`config.mk`:
```
export PLATFORM = asap7
export DESIGN_NAME = emif_shim_rsp_buf
export DESIGN_NICKNAME = d
export VERILOG_FILES = /design/src/rtl/emif_shim_rsp_buf.sv
export SDC_FILE = /design/constraint.sdc
export NUM_CORES = 1
export LEC_CHECK = 0
export ABC_AREA = 1
export BUFFER_PORTS_ARGS = -buffer_cell BUFx4_ASAP7_75t_R
export CAP_MARGIN = 20
export CORE_UTILIZATION = 35
export CORNER = TC
export CTS_BUF_LIST = BUFx16f_ASAP7_75t_R
export CTS_CLUSTER_SIZE = 14
export DETAILED_ROUTE_END_ITERATION = 7
export PLACE_DENSITY_LB_ADDON = 0.3
export SYNTH_ARGS = -nofsm -noshare
export SYNTH_HDL_FRONTEND = slang
export SYNTH_SLANG_ARGS = --single-unit
```
`constraint.sdc`:
```
# times in ps, capacitances in fF
create_clock -name clk -period 675 [get_ports clk]
set_clock_uncertainty 20 [all_clocks]
set_input_delay 135 -clock clk [delete_from_list [all_inputs] [get_ports clk]]
set_output_delay 135 -clock clk [all_outputs]
set_load 2 [all_outputs]
```
`src/rtl/emif_shim_rsp_buf.sv`:
```
// emif_shim_rsp_buf: credit-gated read-response buffer between a command
// source and an EMIF whose read-data beats cannot be stalled.
//   clk, rst            : clock, asynchronous active-high reset
//   cmd_in_*            : upstream command (valid/ready, read flag, burst)
//   cmd_out_valid/ready : command forwarded to the EMIF
//   emif_rdata_valid/_  : unstallable read beats from the EMIF
//   rsp_valid/data/ready: first-word-fall-through response stream
//   credits             : entries neither stored nor reserved by reads in flight
//   err_ovf, err_spur   : sticky overflow / unsolicited-beat flags
module emif_shim_rsp_buf #(
    parameter int unsigned P_WIDTH   = 10,
    parameter int unsigned P_DEPTH   = 16,
    parameter int unsigned P_BURST_W = 4
) (
    input  logic                         clk,
    input  logic                         rst,
    input  logic                         cmd_in_valid,
    input  logic                         cmd_in_read,
    input  logic [P_BURST_W-1:0]         cmd_in_burst,
    output logic                         cmd_in_ready,
    output logic                         cmd_out_valid,
    input  logic                         cmd_out_ready,
    input  logic                         emif_rdata_valid,
    input  logic [P_WIDTH-1:0]           emif_rdata,
    output logic                         rsp_valid,
    output logic [P_WIDTH-1:0]           rsp_data,
    input  logic                         rsp_ready,
    output logic [$clog2(P_DEPTH):0]     credits,
    output logic                         err_ovf,
    output logic                         err_spur
);

    localparam int unsigned AW = $clog2(P_DEPTH);
    localparam int unsigned CW = AW + 1;
    // Common width wide enough for either the burst or the credit count.
    localparam int unsigned SW = ((CW > P_BURST_W) ? CW : P_BURST_W) + 1;

    logic [CW-1:0]        out_q;
    logic [CW-1:0]        occ_q;
    logic [AW-1:0]        rd_ptr;
    logic [AW-1:0]        wr_ptr;
    logic [P_WIDTH-1:0]   mem [P_DEPTH];

    logic [P_BURST_W-1:0] burst_eff;
    logic                 allow;
    logic                 acc;
    logic                 pop;
    logic                 push;
    logic                 dec;
    logic                 bypass;
    logic [CW-1:0]        out_nxt;
    logic [CW-1:0]        occ_nxt;

    // Credit check, handshakes and next counter values.
    always_comb begin
        burst_eff     = (cmd_in_burst == '0) ? P_BURST_W'(1) : cmd_in_burst;
        allow         = ~cmd_in_read | (SW'(burst_eff) <= SW'(credits));
        cmd_in_ready  = cmd_out_ready & allow & ~rst;
        cmd_out_valid = cmd_in_valid & allow & ~rst;
        acc           = cmd_in_valid & cmd_in_ready & cmd_in_read;
        pop           = rsp_valid & rsp_ready;
        push          = emif_rdata_valid & ((occ_q < CW'(P_DEPTH)) | pop);
        dec           = emif_rdata_valid & (out_q != '0);
        // Head register loads the incoming beat when it becomes the new head.
        bypass        = push & ((occ_q == '0) | (pop & (occ_q == CW'(1))));
        out_nxt       = out_q + (acc ? CW'(burst_eff) : '0) - (dec ? CW'(1) : '0);
        occ_nxt       = occ_q + CW'(push) - CW'(pop);
    end

    // Counters, pointers, status and error flags.
    always_ff @(posedge clk or posedge rst) begin
        if (rst) begin
            out_q     <= '0;
            occ_q     <= '0;
            rd_ptr    <= '0;
            wr_ptr    <= '0;
            rsp_valid <= 1'b0;
            credits   <= CW'(P_DEPTH);
            err_ovf   <= 1'b0;
            err_spur  <= 1'b0;
        end else begin
            out_q     <= out_nxt;
            occ_q     <= occ_nxt;
            rsp_valid <= (occ_nxt != '0);
            credits   <= CW'(P_DEPTH) - (out_nxt + occ_nxt);
            if (push) wr_ptr <= wr_ptr + AW'(1);
            if (pop)  rd_ptr <= rd_ptr + AW'(1);
            if (emif_rdata_valid & ~push)       err_ovf  <= 1'b1;
            if (emif_rdata_valid & ~dec)        err_spur <= 1'b1;
        end
    end

    // Beat storage; contents are don't-care until written.
    always_ff @(posedge clk) begin
        if (push) mem[wr_ptr] <= emif_rdata;
    end

    // Registered head of the FIFO, held while not popped.
    always_ff @(posedge clk) begin
        if (bypass)   rsp_data <= emif_rdata;
        else if (pop) rsp_data <= mem[rd_ptr + AW'(1)];
    end

endmodule

```
# Word level (Yosys, flattened, before mapping)

Memories as Yosys holds them, arrays and structs flattened.
Index checks and enable logic that the tools add are counted.

Word-level logic and storage cells: 53
Memories kept: 1
Output and inout port bits: 20
Memory bits (writable): 160
Register bits: 36
Input bits: 21

Bitwise logic cells: 20
Reductions and logical operators: 5
$add $sub $neg: 8
Magnitude comparators: 2
Equal/unequal tests: 1
Mux-type cells: 7

Memories:

| name | depth | bits a word | read ports | clocked after Yosys merged registers in | write ports | RTL line | text |
|---|---|---|---|---|---|---|---|
| mem  | 16    | 10          | 1          | 0                                       | 1           | 42       | `logic [P_WIDTH-1:0] mem [P_DEPTH];` |

Operators with widths:

| kind                                                                  | count |
|---|---|
| 10-bit 2-to-1 mux                                                     | 2 |
| 1-bit AND                                                             | 13 |
| 5-bit nonzero test                                                    | 2 |
| 5-bit by 1-bit subtractor with 5-bit output                           | 2 |
| 4-bit by 1-bit adder with 4-bit output, second input constant         | 2 |
| 4-bit 2-to-1 mux                                                      | 2 |
| 5-bit by 1-bit adder with 5-bit output                                | 1 |
| 5-bit by 4-bit adder with 5-bit output                                | 1 |
| 5-bit adder                                                           | 1 |
| 5-bit by 1-bit equality test with 1-bit output, second input constant | 1 |
| 4-bit by 5-bit less-or-equal comparator with 1-bit output             | 1 |
| 5-bit zero test                                                       | 1 |
| 5-bit < comparator, second input constant                             | 1 |
| 5-bit subtractor, first input constant                                | 1 |
| 4-bit zero test                                                       | 1 |
| 1-bit inverter                                                        | 4 |
| 1-bit 2-to-1 mux                                                      | 3 |
| 1-bit OR                                                              | 3 |
| 2-bit nonzero test                                                    | 1 |

# Longest topological paths before layout

Gate-level depths: netlist of run 1.

Depth in word-level cells: 13
Mapped depth: 19
Gate-level depth less buffers: 18

# Least setup slack after synthesis of run 1

No wires, ideal clock.

Path kind: input to register
From: in rst
To: reg credits[4]
Slack: -47.0 ps
Arrival: 679.1 ps
Data required time: 632.1 ps
Library setup time: 22.9 ps
Stages on the path: 16
Path buffers: 0
Path through: INVx1 AND3x1 INVx1 NOR2x2 AOI21x1 OAI21x1 INVx1 FAx1 FAx1 XNOR2x2 FAx1 INVx1 FAx1 XOR2x2 XOR2x2 XOR2x1

Word-level cells in the longest chain between the ends: 9

RTL lines:

| element                                     | RTL line | text |
|---|---|---|
| from (decl)                                 | 16       | `input logic rst,` |
| 1-bit inverter                              | 58       | `cmd_in_ready = cmd_out_ready & allow & ~rst;` |
| 1-bit AND                                   | 58       |  |
| 1-bit AND (2 in series)                     | 60       | `acc = cmd_in_valid & cmd_in_ready & cmd_in_read;` |
| 4-bit 2-to-1 mux                            | 66       | `out_nxt = out_q + (acc ? CW'(burst_eff) : '0) - (dec ? CW'(1) : '0);` |
| 5-bit by 4-bit adder with 5-bit output      | 66       |  |
| 5-bit by 1-bit subtractor with 5-bit output | 66       |  |
| named net out_nxt[2]                        | 51       | `logic [CW-1:0] out_nxt;` |
| 5-bit adder                                 | 85       | `credits <= CW'(P_DEPTH) - (out_nxt + occ_nxt);` |
| 5-bit subtractor                            | 85       |  |
| to (signal assigned)                        | 78       | `credits <= CW'(P_DEPTH);` |
| to (signal assigned)                        | 85       |  |
| to (decl)                                   | 28       | `output logic [$clog2(P_DEPTH):0] credits,` |

The timed path passes the listed nets, and every way through them passes these cells.
A chain may end at the register's enable or synchronous reset.

# Final worst setup path of run 1

From: in cmd_in_burst[2]
To: reg credits[4]

Word-level cells in the longest chain between the ends: 13

RTL lines:

| element                                                   | RTL line | text |
|---|---|---|
| from (decl)                                               | 19       | `input logic [P_BURST_W-1:0] cmd_in_burst,` |
| 4-bit zero test                                           | 56       | `burst_eff = (cmd_in_burst == '0) ? P_BURST_W'(1) : cmd_in_burst;` |
| 4-bit 2-to-1 mux (*)                                      | 56       |  |
| 4-bit by 5-bit less-or-equal comparator with 1-bit output | 57       | `allow = ~cmd_in_read \| (SW'(burst_eff) <= SW'(credits));` |
| 1-bit OR                                                  | 57       |  |
| 1-bit AND (2 in series)                                   | 58       |  |
| 1-bit AND (2 in series)                                   | 60       |  |
| 4-bit 2-to-1 mux (*)                                      | 66       |  |
| 5-bit by 4-bit adder with 5-bit output (*)                | 66       |  |
| 5-bit by 1-bit subtractor with 5-bit output (*)           | 66       |  |
| named net out_nxt[2]                                      | 51       |  |
| 5-bit adder (*)                                           | 85       |  |
| 5-bit subtractor (*)                                      | 85       |  |

Mark *: on every way through the listed nets, which the timed path passes. The rest lies on a longest branch.

==> flow_summary_export.csv, run 1 <==
group,metric,value,unit
sta,max_freq,1590,MHz
worst_setup_path,cp_data_arrival_time,649,ps
worst_setup_path,crit_slowest_cell,"FAx1",
floorplanning,initial_core_util,35.5,%
floorplanning,core,381,µm²
drt,dr.first_iter.drc_count,124,
sta,maxSlewHeadroom,29.0,%
worst_setup_path,critical_path_required,694,ps
worst_setup_path,ff2ff_path_depth,17,
clocking,cts_setup_buffers,0,
finish,fill_cells,1761,
sta,setup_tns,0,ps
clocking,clock_tree.buffer_depth,2,
clocking,cts_tree,"built",
drt,viasPerCell,7.37,
clocking,cts_resized,0,
clocking,postCtsHoldBufs,0,
floorplanning,die_w,21.6,µm
logic_synthesis,syn_area_per_cell,0.135,µm²
clocking,numClockSinks,196,
finish,final_util,38.7,%
drt,m3_length,1370,µm
drt,wl_per_cell,2.35,µm
sta,worst_pin_slew,227,ps
logic_synthesis,async_reset_ff_share,13.3,%
drt,ant_nets,0,
worst_setup_path,regToRegStartpoint,"credits[3]",
floorplanning,ios,41,
worst_setup_path,critPathMaxStageDelay,82,ps
drt,via_count,8659,
worst_setup_path,cp_max_fo,5,
placed_design,post-place-ws,-16.2,ps
worst_setup_path,rrSetupSlack,75,ps
clocking,clk_latency,63,ps
global_route,grt_pass1_vias,7717,
logic_synthesis,ys_seq_area_share,44.0,%
finish,num-nets-final,1045,
sta,rsz0062_at_grt,"no",
floorplanning,rows,72,
placed_design,place_area,140,µm²
sta,setup_ws,45.3,ps
worst_setup_path,critPathCaptureType,"flop",
worst_setup_path,criticalPathCategory,"in2reg",
finish,antenna_cells,0,
sta,finalSetupViolations,0,
drt,route.detailed.drc,0,
placed_design,dp_hpwl,1800,µm
run_status,status,"finished, final reports clean",
clocking,cts.clk_slew.worst_paths,14,ps
global_route,grt_usage,7.30,%
hold_path,holdCritPathClass,"reg2reg",
logic_synthesis,synth_ff_type,"DFFHQNx1",
logic_synthesis,ys_ff_latch,196,
hold_path,min-delay-start,"rsp_data[0]",
sta,period_share,93.3,%
placed_design,gp_congestion,0.576,
finish,area_growth,9.21,%
sta,finalCriticalPeriod,630,ps
global_route,grt_first_pass_wirelength,4220,µm
clocking,clock-root-buffer,"BUFx16f",
logic_synthesis,synthCells,999,
placed_design,io_buffer_count,40,
logic_synthesis,yosysWarnings,1,
logic_synthesis,synth_cell_type_count,41,
drt,m2Wirelength,1200,µm
sta,fin_hold_ws,31.4,ps
power_and_ir_drop,pwr_density_cell,14900,nW/µm²
floorplanning,die_area,469,µm²
worst_setup_path,crit_path_end,"credits[4]",
drt,route.m4.wl,142,µm
floorplanning,die_h,21.6,µm
power_and_ir_drop,power_leakage,109,nW
logic_synthesis,synth.cell_area,135,µm²
job,cap_violations,0,
clocking,numCtsBuffers,17,
worst_setup_path,cp-start-kind,"input pin",
finish,drive_above_1_share,18.8,%
worst_setup_path,r2r_end,"credits[4]",
global_route,grt-ovfl-total,0,
power_and_ir_drop,peakVddDrop,3.25,mV
drt,wl,2760,µm
clocking,htree_num_levels,4,
worst_setup_path,cp_cell_sequence,"BUFx4, NAND2x1, AND2x2, NAND2x1, NAND2x1, OAI21x1, NOR2x2, NAND2x1, XNOR2x2, FAx1, FAx1, XNOR2x2, FAx1, INVx1, FAx1, XOR2x2, XOR2x2, XOR2x1",
finish,final_area,148,µm²
drt,drt_first_pass_iters,4,
sta,finalHoldViolCount,0,
worst_setup_path,crit_start,"cmd_in_burst[2]",
sta,slew_viol_final,0,
global_route,grt_max_degree,40,
[routing by layer]
| metal | up-vias | part of all wire, % | track usage (%) |
|---|---|---|---|
| M7 | - | 0 | 0 |
| M1 | 3363 | - | - |
| M4 | 52 | 5.1 | 1.38 |
| M3 | 347 | 49 | 15.0 |
| M6 | 0 | 0 | 0 |
| M2 | 4897 | 43 | 17.5 |
| M5 | 0 | 2.0 | 1.58 |
[where the power goes]
group | total, mW | internal (mW) | switching [mW]
combinational | 1.02 | 0.542 | 0.483
sequential | 0.830 | 0.687 | 0.143
clock | 0.350 | 0.202 | 0.148
[critical path: cells and delay by family]
family	cells	cell delay, ps
XOR/XNOR	5	176
adder cells (fa/ha/maj)	4	163
AND/OR/NAND/NOR	6	106
buffers and inverters	2	44
AO/OA/AOI/OAI	1	22
[Yosys cell counts, types with 3 or more instances]
library cell  instances  area, µm²
AO21x1              190       16.6
NOR2x1              188       16.4
DFFHQNx1            170       49.6
BUFx2                68       4.96
INVx1                58       2.54
OA21x2               43       4.39
NAND2x1              28       2.45
DFFASRHQNx1          26       9.86
OAI21x1              26       3.03
OR3x1                26       2.27
AND3x1               25       2.19
OA22x2               17       2.48
XOR2x2               15       2.41
AOI22x1              12       1.75
BUFx3                10      0.875
OAI22x1              10       1.46
AND2x2                9      0.787
AO32x1                8      0.933
AO22x1                7      0.919
OA211x2               7      0.816
AOI221x1              6       1.22
FAx1                  6       1.22
AOI21x1               5      0.583
OR2x2                 5      0.437
AO221x1               4      0.583
XNOR2x2               4      0.642
AND4x1                3      0.306
NAND3x1               3      0.481
NOR2x2                3      0.437
XOR2x1                3      0.525
[placed cells by master, fill, tap and decap left out, types with 5 or more instances in the layout]
master	n
AO32x1	8
OA211x2	7
OA22x2	17
NAND2x1	28
NOR2x1	188
FAx1	6
INVx1	60
AOI21x1	5
BUFx16f	19
AOI22x1	12
OA21x2	43
DFFHQNx1	170
BUFx3	15
OR3x1	26
DFFASRHQNx1	26
AND3x1	25
AND2x2	9
XOR2x2	15
BUFx4	40
AO22x1	7
AOI221x1	6
TIEHIx1	26
OR2x2	5
OAI22x1	10
AO21x1	190
OAI21x1	26
[through the flow]
| stage | cells | total power, mW |
|---|---|---|
| 2_1_floorplan | 1024 | 1.74 |
| 3_3_place_gp | 1143 | 1.86 |
| 3_5_place_dp | 1143 | 1.87 |
| 4_1_cts | 1175 | 2.21 |
| 5_1_grt | 1175 | 2.28 |
| 6_report | 1175 | 2.20 |
[area by class of cell]
type / instances / area (µm²) / area share (%)
inverters: 59 / 2.61 / 1.77
tie cells: 26 / 1.14 / 0.771
well taps: 144 / 4.20 / 2.85
multi-input cells: 663 / 66.9 / 45.4
clock buffers: 19 / 6.09 / 4.13
repair buffers: 55 / 5.39 / 3.66
flip-flops and latches: 196 / 59.4 / 40.3
clock inverters: 13 / 1.76 / 1.20
[worst min-delay path by stage]
| stage | endpoint | slack, ps | cells past startpoint |
|---|---|---|---|
| final | rsp_data[0] | 31 | 1 |
| after global routing | rsp_data[0] | 33 | 1 |
| after CTS | rsp_data[0] | 32 | 1 |
| after detailed placement | rsp_data[0] | 32 | 1 |
| after global placement | rsp_data[0] | 31 | 1 |
| after floorplan | rsp_data[0] | 30 | 1 |
[logic make-up (layout without fill, tap and decap cells)]
group | count (synthesis) | in the layout | synth area share (%)
simple gates | 297 | 297 | 19.8
xor+xnor | 22 | 22 | 2.64
compound gates | 338 | 338 | 26.2
other cells | 1 | 26 | 0.0324
buf+inv | 139 | 146 | 6.45
flops | 196 | 196 | 44.0
fa+ha+maj | 6 | 6 | 0.907
[state kept, by name (all words and copies together), names as in the netlist]
| register | count |
|---|---|
| rsp_valid | 1 |
| wr_ptr | 4 |
| occ_q | 5 |
| err_ovf | 1 |
| rd_ptr | 4 |
| rsp_data | 10 |
| credits | 5 |
| mem | 160 |
| err_spur | 1 |
| out_q | 5 |
(Power assumes the default switching activity.)
==> inputs of run 2 (changes only) <==
--- a/config.mk
+++ b/config.mk
@@ -6,9 +6,9 @@
 export NUM_CORES = 1
 export LEC_CHECK = 0
 export ABC_AREA = 1
-export BUFFER_PORTS_ARGS = -buffer_cell BUFx4_ASAP7_75t_R
+export BUFFER_PORTS_ARGS = -buffer_cell BUFx2_ASAP7_75t_R
 export CAP_MARGIN = 20
-export CORE_UTILIZATION = 35
+export CORE_UTILIZATION = 56
 export CORNER = TC
 export CTS_BUF_LIST = BUFx16f_ASAP7_75t_R
 export CTS_CLUSTER_SIZE = 14
==> run 2 against run 1 <==
Global-route usage grew 3.0 points. Worst setup slack got worse by 3.0 ps. Hold slack lost 0.058 ps. Final area down 1.2%. Register-to-register slack is essentially flat. Utilization up 22 points. Total power decreased by 0.19%. Final cell count down 2.5%. Sequential power hardly changed. First-iteration DRC count grew 31%. Sequential share of layout area rose by 0.48 points. Critical endpoint unchanged.
==> flow_summary_export.csv, run 2 (same netlist as run 1, synthesis figures left out) <==
group,metric,value,unit
worst_setup_path,cp_cell_sequence,"BUFx2, NAND2x1, AND2x2, NAND2x1, NAND2x1, OAI21x1, NOR2x2, NAND2x1, XNOR2x2, FAx1, FAx1, XNOR2x2, FAx1, INVx1, FAx1, XOR2x2, XOR2x2, XOR2x1",
worst_setup_path,critPathCaptureType,"flop",
worst_setup_path,r2r_end,"credits[4]",
hold_path,holdPathEnd,"rsp_data[2]",
global_route,grt-ovfl-total,0,
sta,period_share,93.7,%
floorplanning,die_area,307,µm²
placed_design,gp_congestion,0.565,
drt,dr.max_layer_used,"M5",
drt,m3_length,1310,µm
worst_setup_path,worst-path-stages,18,
floorplanning,die_h,17.5,µm
global_route,grt_first_pass_wirelength,4020,µm
placed_design,post-place-ws,-19.2,ps
drt,wl,2540,µm
clocking,cts_setup_buffers,0,
finish,final_util,61.1,%
drt,m2Wirelength,1010,µm
floorplanning,core,239,µm²
sta,finalCriticalPeriod,633,ps
sta,maxSlewHeadroom,22.3,%
global_route,grt_pass1_vias,7921,
drt,route.detailed.drc,0,
worst_setup_path,crit_slowest_cell,"FAx1",
worst_setup_path,regToRegStartpoint,"credits[3]",
floorplanning,ios,41,
drt,route.m4.wl,186,µm
sta,max_freq,1580,MHz
clocking,clk_latency,62,ps
worst_setup_path,rrSetupSlack,75,ps
floorplanning,rows,57,
finish,final_cell_mix,"AO21x1, NOR2x1, DFFHQNx1, INVx1, OA21x2",
power_and_ir_drop,power_leakage,107,nW
finish,antenna_cells,0,
finish,fill_cells,1201,
hold_path,holdCritPathClass,"reg2reg",
drt,drt_first_pass_iters,4,
worst_setup_path,ff2ff_path_depth,17,
floorplanning,die_w,17.5,µm
clocking,postCtsHoldBufs,0,
hold_path,min_delay_path_depth,1,
clocking,numCtsBuffers,17,
finish,final_common_cell,"AO21x1",
finish,largest_reg_flops,160,
global_route,grt_usage,10.3,%
placed_design,dp_hpwl,1660,µm
finish,largestRegisters,"mem: 160 flops, rsp_data: 10 flops",
drt,wl_per_cell,2.22,µm
worst_setup_path,criticalPathCategory,"in2reg",
finish,area_growth,7.92,%
global_route,grt_max_degree,40,
worst_setup_path,cp-start-kind,"input pin",
placed_design,io_buffer_count,40,
clocking,numClockSinks,196,
drt,ant_nets,0,
sta,rsz0062_at_grt,"no",
finish,num-nets-final,1046,
clocking,htree_num_levels,4,
floorplanning,initial_core_util,56.6,%
drt,viasPerCell,7.52,
worst_setup_path,cp_max_fo,5,
sta,setup_ws,42.2,ps
clocking,cts.clk_slew.worst_paths,14,ps
worst_setup_path,path_buf_inv,2,
sta,finalSetupViolations,0,
drt,dr.first_iter.drc_count,163,
power_and_ir_drop,peakVddDrop,6.08,mV
clocking,clock_tree.buffer_depth,2,
hold_path,min-delay-start,"rsp_data[2]",
clocking,clock-root-buffer,"BUFx16f",
worst_setup_path,crit_family,"XOR/XNOR gates",
run_status,status,"finished, final reports clean",
sta,worst_pin_slew,249,ps
worst_setup_path,critPathMaxStageDelay,78,ps
job,cap_violations,0,
clocking,cts_tree,"built",
power_and_ir_drop,pwr_density_cell,15100,nW/µm²
sta,finalHoldViolCount,0,
clocking,cts_resized,0,
finish,drive_above_1_share,19.2,%
sta,slew_viol_final,0,
drt,via_count,8616,
finish,top_register,"mem",
worst_setup_path,cp_data_arrival_time,651,ps
worst_setup_path,critical_path_required,693,ps
[run 2: how the worst max path moves through the flow]
stage / startpoint / slack [ps] / endpoint
CTS: cmd_in_burst[2] / 44 / credits[4]
global route: cmd_in_burst[2] / 25 / credits[4]
global placement: cmd_in_burst[2] / -11 / credits[4]
detailed placement: cmd_in_burst[2] / -19 / credits[4]
finish: cmd_in_burst[2] / 42 / credits[4]
floorplan: cmd_in_burst[1] / 3 / credits[4]
[run 2: layer usage]
| metal | vias to the layer above | track usage, % |
|---|---|---|
| M3 | 416 | 22.0 |
| M4 | 55 | 2.14 |
| M2 | 4780 | 24.1 |
| M1 | 3365 | - |
| M6 | 0 | 0 |
| M5 | 0 | 1.83 |
| M7 | - | 0 |
[run 2: layout make-up]
| type | count | area, µm² | share of cell area [%] |
|---|---|---|---|
| multi-input combinational | 663 | 66.9 | 45.9 |
| tap | 114 | 3.32 | 2.28 |
| clock buffer | 19 | 6.09 | 4.18 |
| tie | 26 | 1.14 | 0.780 |
| sequential | 196 | 59.4 | 40.8 |
| timing repair buffer | 56 | 4.32 | 2.96 |
| clock inverter | 13 | 1.98 | 1.36 |
| inverter | 59 | 2.61 | 1.79 |
[run 2: through the flow]
| stage | setup TNS (ps) | area (µm²) | power, mW | std cells | hold slack (ps) |
|---|---|---|---|---|---|
| detailed placement | -19.2 | 138 | 1.85 | 1114 | 31.8 |
| finish | 0 | 146 | 2.20 | 1146 | 31.3 |
| global route | 0 | 146 | 2.27 | 1146 | 33.3 |
| floorplan | 0 | 136 | 1.74 | 1024 | 30.0 |
| global placement | -10.7 | 138 | 1.84 | 1114 | 31.3 |
| CTS | 0 | 146 | 2.20 | 1146 | 31.8 |
[run 2: power by group]
group          total (mW)  leakage [nW]  switching, mW  internal, mW
Combinational        1.01          52.2          0.481         0.532
Sequential          0.830          43.8          0.143         0.687
Clock               0.358          11.4          0.153         0.204
